## config.mk

```make
export PLATFORM = asap7
export DESIGN_NAME = sequence_event_logger
export DESIGN_NICKNAME = d
export VERILOG_FILES = /design/src/rtl/sequence_event_logger.sv
export SDC_FILE = /design/constraint.sdc
export NUM_CORES = 1
export LEC_CHECK = 0
export BUFFER_PORTS_ARGS = -buffer_cell BUFx2_ASAP7_75t_R
export CAP_MARGIN = 10
export CORE_ASPECT_RATIO = 0.5
export CORE_MARGIN = 1
export CORE_UTILIZATION = 45
export CORNER = BC
export CTS_BUF_LIST = BUFx8_ASAP7_75t_R BUFx16f_ASAP7_75t_R
export DETAILED_ROUTE_END_ITERATION = 12
export HOLD_SLACK_MARGIN = 3.0
export PLACE_DENSITY = 0.67
export SKIP_CTS_REPAIR_TIMING = 1
export SLEW_MARGIN = 20
export SYNTH_ARGS = -nofsm -noshare
export SYNTH_HDL_FRONTEND = slang
export SYNTH_SLANG_ARGS = --single-unit
```

## constraint.sdc

```tcl
# times in ps, capacitances in fF
create_clock -name sysClk -period 219 [get_ports sysClk]
set_clock_uncertainty 20 [all_clocks]
set_input_delay 10.95 -clock sysClk [delete_from_list [all_inputs] [get_ports sysClk]]
set_output_delay 10.95 -clock sysClk [all_outputs]
set_load 2 [all_outputs]
```

## src/rtl/sequence_event_logger.sv

```systemverilog
// rtl/sequence_event_logger.sv - logs inter-detection gaps into a show-ahead FIFO
// Also keeps a saturating event count and a sticky overflow flag.
module sequence_event_logger #(
  parameter int GAP_WIDTH  = 8,
  parameter int FIFO_DEPTH = 4,
  parameter int CNT_WIDTH  = 8
) (
  input  logic                 sysClk,
  input  logic                 resetH,
  input  logic                 detectAH,
  input  logic                 clearH,
  input  logic                 popH,
  output logic [GAP_WIDTH-1:0] gapOut,
  output logic                 gapValidH,
  output logic                 fifoFullH,
  output logic                 overflowH,
  output logic [CNT_WIDTH-1:0] eventCount
);

  localparam int PTR_W = $clog2(FIFO_DEPTH);
  localparam int OCC_W = PTR_W + 1;
  localparam logic [OCC_W-1:0] FULL_OCC = OCC_W'(FIFO_DEPTH);

  logic                 detect_d;
  logic [GAP_WIDTH-1:0] gap_cnt;
  logic [GAP_WIDTH-1:0] mem [FIFO_DEPTH];
  logic [PTR_W-1:0]     rd_ptr;
  logic [PTR_W-1:0]     wr_ptr;
  logic [OCC_W-1:0]     occ;
  logic                 overflow;
  logic [CNT_WIDTH-1:0] event_cnt;

  logic event_hit;
  logic is_empty;
  logic is_full;
  logic do_pop;
  logic do_push;

  assign event_hit = detectAH & ~detect_d;
  assign is_empty  = (occ == '0);
  assign is_full   = (occ == FULL_OCC);
  assign do_pop    = popH & ~is_empty;
  // A pop in the same cycle frees the slot, so a full FIFO still accepts the push.
  assign do_push   = event_hit & (~is_full | do_pop);

  always_ff @(posedge sysClk) begin
    if (resetH) begin
      detect_d  <= 1'b0;
      gap_cnt   <= '0;
      rd_ptr    <= '0;
      wr_ptr    <= '0;
      occ       <= '0;
      overflow  <= 1'b0;
      event_cnt <= '0;
    end else begin
      detect_d <= detectAH;
      if (clearH) begin
        gap_cnt   <= '0;
        rd_ptr    <= '0;
        wr_ptr    <= '0;
        occ       <= '0;
        overflow  <= 1'b0;
        event_cnt <= '0;
      end else begin
        if (event_hit) begin
          gap_cnt <= GAP_WIDTH'(1);
        end else if (gap_cnt != '1) begin
          gap_cnt <= gap_cnt + GAP_WIDTH'(1);
        end
        if (do_push) begin
          wr_ptr <= wr_ptr + PTR_W'(1);
        end
        if (do_pop) begin
          rd_ptr <= rd_ptr + PTR_W'(1);
        end
        occ <= occ + OCC_W'(do_push) - OCC_W'(do_pop);
        if (event_hit & ~do_push) begin
          overflow <= 1'b1;
        end
        if (event_hit && event_cnt != '1) begin
          event_cnt <= event_cnt + CNT_WIDTH'(1);
        end
      end
    end
  end

  always_ff @(posedge sysClk) begin
    if (!resetH && !clearH && do_push) begin
      mem[wr_ptr] <= gap_cnt;
    end
  end

  assign gapOut     = is_empty ? '0 : mem[rd_ptr];
  assign gapValidH  = ~is_empty;
  assign fifoFullH  = is_full;
  assign overflowH  = overflow;
  assign eventCount = event_cnt;

endmodule

```

==> metrics.md, run 1 <==
| Metric | Value |
|---|---|
| Area grow syn2layout | `16.2%` |
| Reg clk slew, reported paths | `just over 10 ps` |
| DRC violations left | `0` |
| DP HPWL | `approximately 550 um` |
| DR iter-0 viols | `slightly below 70` |
| CP endpoint kind | `output pin` |
| Hold EP | `rd_ptr[0]` |
| Hold path cells | `5` |
| Port bufs | `23` |
| Clock sink count | `between 50 and 60` |
| Period utilization | `97.0%` |
| Routed vias/inst | `about 6.8` |
| Min Clock Period, post-route | `~210 ps` |
| Avg Inst Size Synth | `about 0.13 sq um` |
| CTS H-tree depth | `3` |
| Seq/Total Area, Yosys | `between 40% and 50%` |
| Placed insts | `387` |
| Reg2reg start | `occ[0]` |
| Starting Density | `roughly 47%` |
| DR WL M3 | `~350 um` |
| Design area | `approximately 48 sq um` |
| DR vias | `between 2k and 3k` |
| PD cells | `22200 nW/um^2` |
| WP data arrival | `between 150 and 200 ps` |
| CP startpoint kind | `flip-flop` |
| Largest net degree at the start of global routing | `33` |
| Num CTS Buffers | `9` |
| Avg WL per Cell | `1.78 um` |
| Overflow after GRT | `0` |
| Fin worst setup slack | `~6.6 ps` |
| Leakage | `~33 nW` |
| # IOs | `24` |
| Synth Warn # | `1` |
| Final Core Density | `about 55%` |
| RSZ-0062 raised after global routing | `no` |
| M2 wire length | `roughly 320 um` |
| Die area | `~140 sq um` |
| Non-filler cells, final | `~410` |
| Area after DPL | `45.2 sq um` |
| Die outline width | `15.6 um` |
| Library cells used by synthesis | `28` |
| M4 routed WL | `roughly 53 um` |
| Most common cell after layout, fill and taps aside | `DFFHQNx1` |
| Total Power | `about 1.1 mW` |
| CTS tree | `done` |
| R2R cell count | `7` |
| Cell Area, Synth | `between 40 and 50 sq um` |
| Max Slew Vio Count | `0` |
| Largest area contributor in the netlist | `DFFHQNx1` |
| Maximum clock path buffer count | `2` |
| First-pass detailed-route iteration total | `3` |
| Worst path required time | `around 190 ps` |
| Share of the synthesized area in the top cell type | `41.5%` |
| GRT Total Usage | `a little under 7%` |
| Global-route wire length before repair | `1.21 mm` |
| Ys async rst share | `0%` |
| Worst Tran Pin Value | `60.3 ps` |
| R2R setup slack | `between 15 and 20 ps` |
| Row cnt | `24` |
| #FFs+latches synth | `59` |
| Drt total wl | `between 700 and 800 um` |
| Top FF cell, synth | `DFFHQNx1` |
| Vias in the first global route | `roughly 2.6k` |
| WS Path Type | `reg2out` |
| Gpl congestion | `a little over 0.5` |
| Area of the core | `about 87 sq um` |
| Die H | `around 9 um` |
| # diodes | `0` |
| Most frequent cells in the layout | `DFFHQNx1, INVx1, BUFx2` |
| Worst R2R End | `occ[2]` |
| Share of cells above drive strength 1 | `between 30 and 40%` |
| Min-Delay Startpoint | `popH` |
| Dpl ws | `a little over 9 ps` |
| Outcome | `complete, no violations` |
| FILL cells | `approximately 450` |
| Final Hold Vio Count | `0` |
| VDD IR max | `~5.4 mV` |
| DR top layer | `M5` |
| Worst Hold Class | `in2reg` |
| Top cells by area, synth | `DFFHQNx1, AOI21x1, OA211x2, AND3x1, NAND2x1` |
| Clock Root Buffer | `BUFx8` |
| Antenna viol nets, final | `0` |
| Final setup viols | `0` |
| Max Cap Viol | `0` |
| Fmax | `about 4700 MHz` |
| Worst-skew pair later-pin latency | `40 ps` |
| Slew margin rel. | `~81%` |
| Synthesized Nets | `approximately 320` |
| Post-synthesis cell count | `313` |
| Critical path fanouts, max | `9` |
| Final nets | `~360` |
==> synth_stat cells (4+ instances only) <==
cell type	number
OR4x1	4
NAND2x1	24
OA21x2	17
OA211x2	23
OR3x1	9
OAI21x1	9
NOR2x1	7
AND3x1	30
AND2x2	8
DFFHQNx1	59
AOI21x1	29
AO21x1	7
BUFx2	11
BUFx3	5
XNOR2x2	7
AND4x1	12
INVx1	35
==> final cells by class <==
| class | count | area, sq um | area share (%) |
|---|---|---|---|
| inverters | 35 | 1.57 | 3.27 |
| flip-flops and latches | 59 | 17.2 | 35.7 |
| multi-input cells | 200 | 21.3 | 44.2 |
| well taps | 48 | 1.40 | 2.91 |
| repair buffers | 53 | 4.30 | 8.93 |
| clock inverters | 5 | 0.292 | 0.605 |
| clock buffers | 11 | 2.07 | 4.30 |
==> worst max-delay path, cell delays in order, from the launching register on <==
cell and delay [ps]:
DFFHQNx2 51, INVx1 23, OA211x2 35, OA21x2 17
BUFx2 15
==> worst max path at each step <==
| stage | end | slack [ps] |
|---|---|---|
| after floorplan | occ[2] | 1 |
| after global placement | occ[2] | 14 |
| after detailed placement | occ[2] | 9 |
| after CTS | gapOut[6] | -1 |
| after global routing | gapOut[5] | 0.05 |
| final | gapOut[3] | 7 |
==> kinds of logic after synthesis <==
group	count (synthesis)	synth area share (%)
and+or+nand+nor	105	24.1
AOI/OAI and AO/OA	85	22.8
DFF	59	41.5
buffers and inverters	54	7.67
xor gates and xnor gates	9	3.48
adders and majority gates	1	0.492
==> sequential cells by signal (all words and copies together) (netlist names), named ones only <==
name and cells:
gap_cnt 8, wr_ptr 2, detect_d 1, rd_ptr 2
overflowH 1, mem 32, eventCount 8, occ 3
==> report_power, final <==
part,internal [mW],total (mW),switching [mW],leakage [nW]
registers,0.470,0.505,0.0343,8.98
logic,0.0858,0.152,0.0658,21.7
clock network,0.254,0.414,0.161,2.01
==> through the flow <==
stage,setup TNS [ps],hold WS [ps]
floorplan,0,-6.10
global placement,0,9.92
detailed placement,0,10.5
CTS,-4.30,-32.4
global route,0,4.19
finish,0,3.59
==> metal layers <==
| metal | up-vias | track usage (%) |
|---|---|---|
| M6 | 0 | 0 |
| M2 | 1518 | 15.7 |
| M3 | 112 | 13.1 |
| M5 | 0 | 1.52 |
| M4 | 16 | 3.42 |
| M7 | - | 0 |
| M1 | 1166 | - |
Note: power is estimated with default switching activity, not from simulation.
==> run 2: changes to the inputs <==
--- a/config.mk
+++ b/config.mk
@@ -15,6 +15,7 @@
 export DETAILED_ROUTE_END_ITERATION = 12
 export HOLD_SLACK_MARGIN = 3.0
 export PLACE_DENSITY = 0.67
+export SETUP_SLACK_MARGIN = 30.0
 export SKIP_CTS_REPAIR_TIMING = 1
 export SLEW_MARGIN = 20
 export SYNTH_ARGS = -nofsm -noshare
==> run 2 against run 1 <==
  * Non-clock buffer count up 23
  * Cell area increased by 6.1%
  * Clock-buffer cell count grew 2
  * Die area stayed put
  * Critical path depth increased by 1
  * Largest cell class unchanged
  * Highest routed layer unchanged
==> metrics.md, run 2 (synthesis gave the netlist of run 1 again) <==
| Metric | Value |
|---|---|
| DRC violations left | `0` |
| CTS tree | `done` |
| Number of flip-flops in the largest register | `32` |
| FILL cells | `456` |
| RSZ-0062 raised after global routing | `yes` |
| Worst R2R End | `mem[1][3]` |
| Non-filler cells, final | `434` |
| Max Slew Vio Count | `0` |
| GRT Total Usage | `6.84%` |
| WP data arrival | `between 150 and 200 ps` |
| Die area | `around 140 sq um` |
| CP startpoint kind | `flip-flop` |
| Num CTS Buffers | `9` |
| Routed vias/inst | `6.65` |
| Hold_ws | `between 6 and 7 ps` |
| R2R setup slack | `around 16 ps` |
| Vias in the first global route | `between 2k and 3k` |
| Gpl congestion | `just over 0.5` |
| Min Clock Period, post-route | `between 200 and 250 ps` |
| Starting Density | `between 40% and 50%` |
| DP HPWL | `555 um` |
| Sw Pwr | `about 0.26 mW` |
| Clock Power Share | `around two fifths` |
| Avg WL per Cell | `1.73 um` |
| DR vias | `between 2k and 3k` |
| Worst Hold Class | `in2reg` |
| Drt total wl | `750 um` |
| Most frequent cells in the layout | `DFFHQNx1, INVx1, BUFx3` |
| Port bufs | `23` |
| DR iter-0 viols | `32` |
| Largest net degree at the start of global routing | `33` |
| CTS H-tree depth | `3` |
| Placed insts | `389` |
| Global-route wire length before repair | `around 1.2 mm` |
| Worst path required time | `about 190 ps` |
| CP endpoint kind | `output pin` |
| Max Cap Viol | `0` |
| Reg clk slew, reported paths | `11 ps` |
| Final nets | `387` |
| # IOs | `24` |
| Min-Delay Startpoint | `popH` |
| Comb power frac | `between 10 and 15%` |
| Area grow syn2layout | `23.3%` |
| WS Path Type | `reg2out` |
| Antenna viol nets, final | `0` |
| Reg2reg start | `detect_d` |
| Outcome | `complete, no violations` |
| Critical path fanouts, max | `32` |
| Maximum clock path buffer count | `2` |
| Worst Tran Pin Value | `roughly 60 ps` |
| Die H | `between 8 and 9 um` |
| Worst-skew pair later-pin latency | `just under 40 ps` |
| Row cnt | `24` |
| First-pass detailed-route iteration total | `3` |
| Sw frac | `23.4%` |
| # diodes | `0` |
| Period utilization | `a little over nine tenths` |
| Fmax | `~4800 MHz` |
| Flop pwr share | `between 40% and 50%` |
| Pint | `approximately 0.86 mW` |
| Die outline width | `around 16 um` |
| Hold path cells | `5` |
| Hold EP | `rd_ptr[0]` |
| Area of the core | `87.5 sq um` |
| Leakage | `around 37 nW` |
| VDD IR max | `5.27 mV` |
| Final setup viols | `0` |
| PD cells | `roughly 22000 nW/um^2` |
| Most common cell after layout, fill and taps aside | `DFFHQNx1` |
| R2R cell count | `7` |
| Setup_tns | `0 ps` |
| Final Core Density | `around three fifths` |
| Slew margin rel. | `81.2%` |
| Final Hold Vio Count | `0` |
| Most flop-heavy register | `mem` |
| Overflow after GRT | `0` |
| Share of cells above drive strength 1 | `a little over two fifths` |
| Clock Root Buffer | `BUFx8` |
| Clock sink count | `59` |
-- run 2: changes by cell type in the layout (fill, tap and decap cells not counted) --
cell / change
NAND2x2: +1
BUFx10: +1
BUFx8: +2
BUFx6f: +8
INVx4: -1
BUFx4f: +1
BUFx3: +13
INVx2: -1
NAND2x1: -1
INVx1: -1
INVx5: +1
-- run 2: metal layers --
metal / global-route usage (%) / vias up / routed length, um
M7: 0 / - / 0
M2: 15.0 / 1536 / 310
M1: - / 1212 / -
M4: 3.93 / 11 / 68
M3: 13.0 / 126 / 364
M5: 1.24 / 0 / 7
M6: 0 / 0 / 0
-- run 2: worst max path at each step --
stage | endpoint | cells after the start
finish | gapOut[3] | 5
global route | gapOut[6] | 5
CTS | gapOut[6] | 5
detailed placement | occ[2] | 7
global placement | occ[2] | 7
floorplan | occ[2] | 7
-- run 2: worst max-delay path, cell delays in order, from the launching register on --
cell	delay, ps
DFFHQNx1	38
BUFx10	22
NAND2x1	8
OA211x2	27
OA21x2	17
BUFx2	15
-- run 2: layout make-up --
type | instances | area (sq um) | share of cell area, %
clock buffer | 13 | 2.42 | 4.73
multi-input combinational | 200 | 21.4 | 41.8
inverter | 35 | 1.59 | 3.11
sequential | 59 | 17.2 | 33.7
timing repair buffer | 76 | 6.93 | 13.5
tap | 48 | 1.40 | 2.74
clock inverter | 3 | 0.190 | 0.371
-- run 2: through the flow --
step / setup slack, ps / instance area, sq um / power [mW]
final: 9.35 / 51.1 / 1.12
after detailed placement: 9.82 / 45.3 / 0.666
after global routing: 6.24 / 51.1 / 1.15
after floorplan: 3.64 / 41.8 / 0.639
after global placement: 11.5 / 45.3 / 0.663
after CTS: 11.6 / 48.0 / 1.11
-- run 2: power groups by stage --
stage,sequential [mW],clock [mW],combinational [mW]
floorplan,0.514,0,0.125
global placement,0.516,0,0.147
CTS,0.505,0.455,0.148
detailed placement,0.517,0,0.148
finish,0.504,0.451,0.164
global route,0.506,0.469,0.172
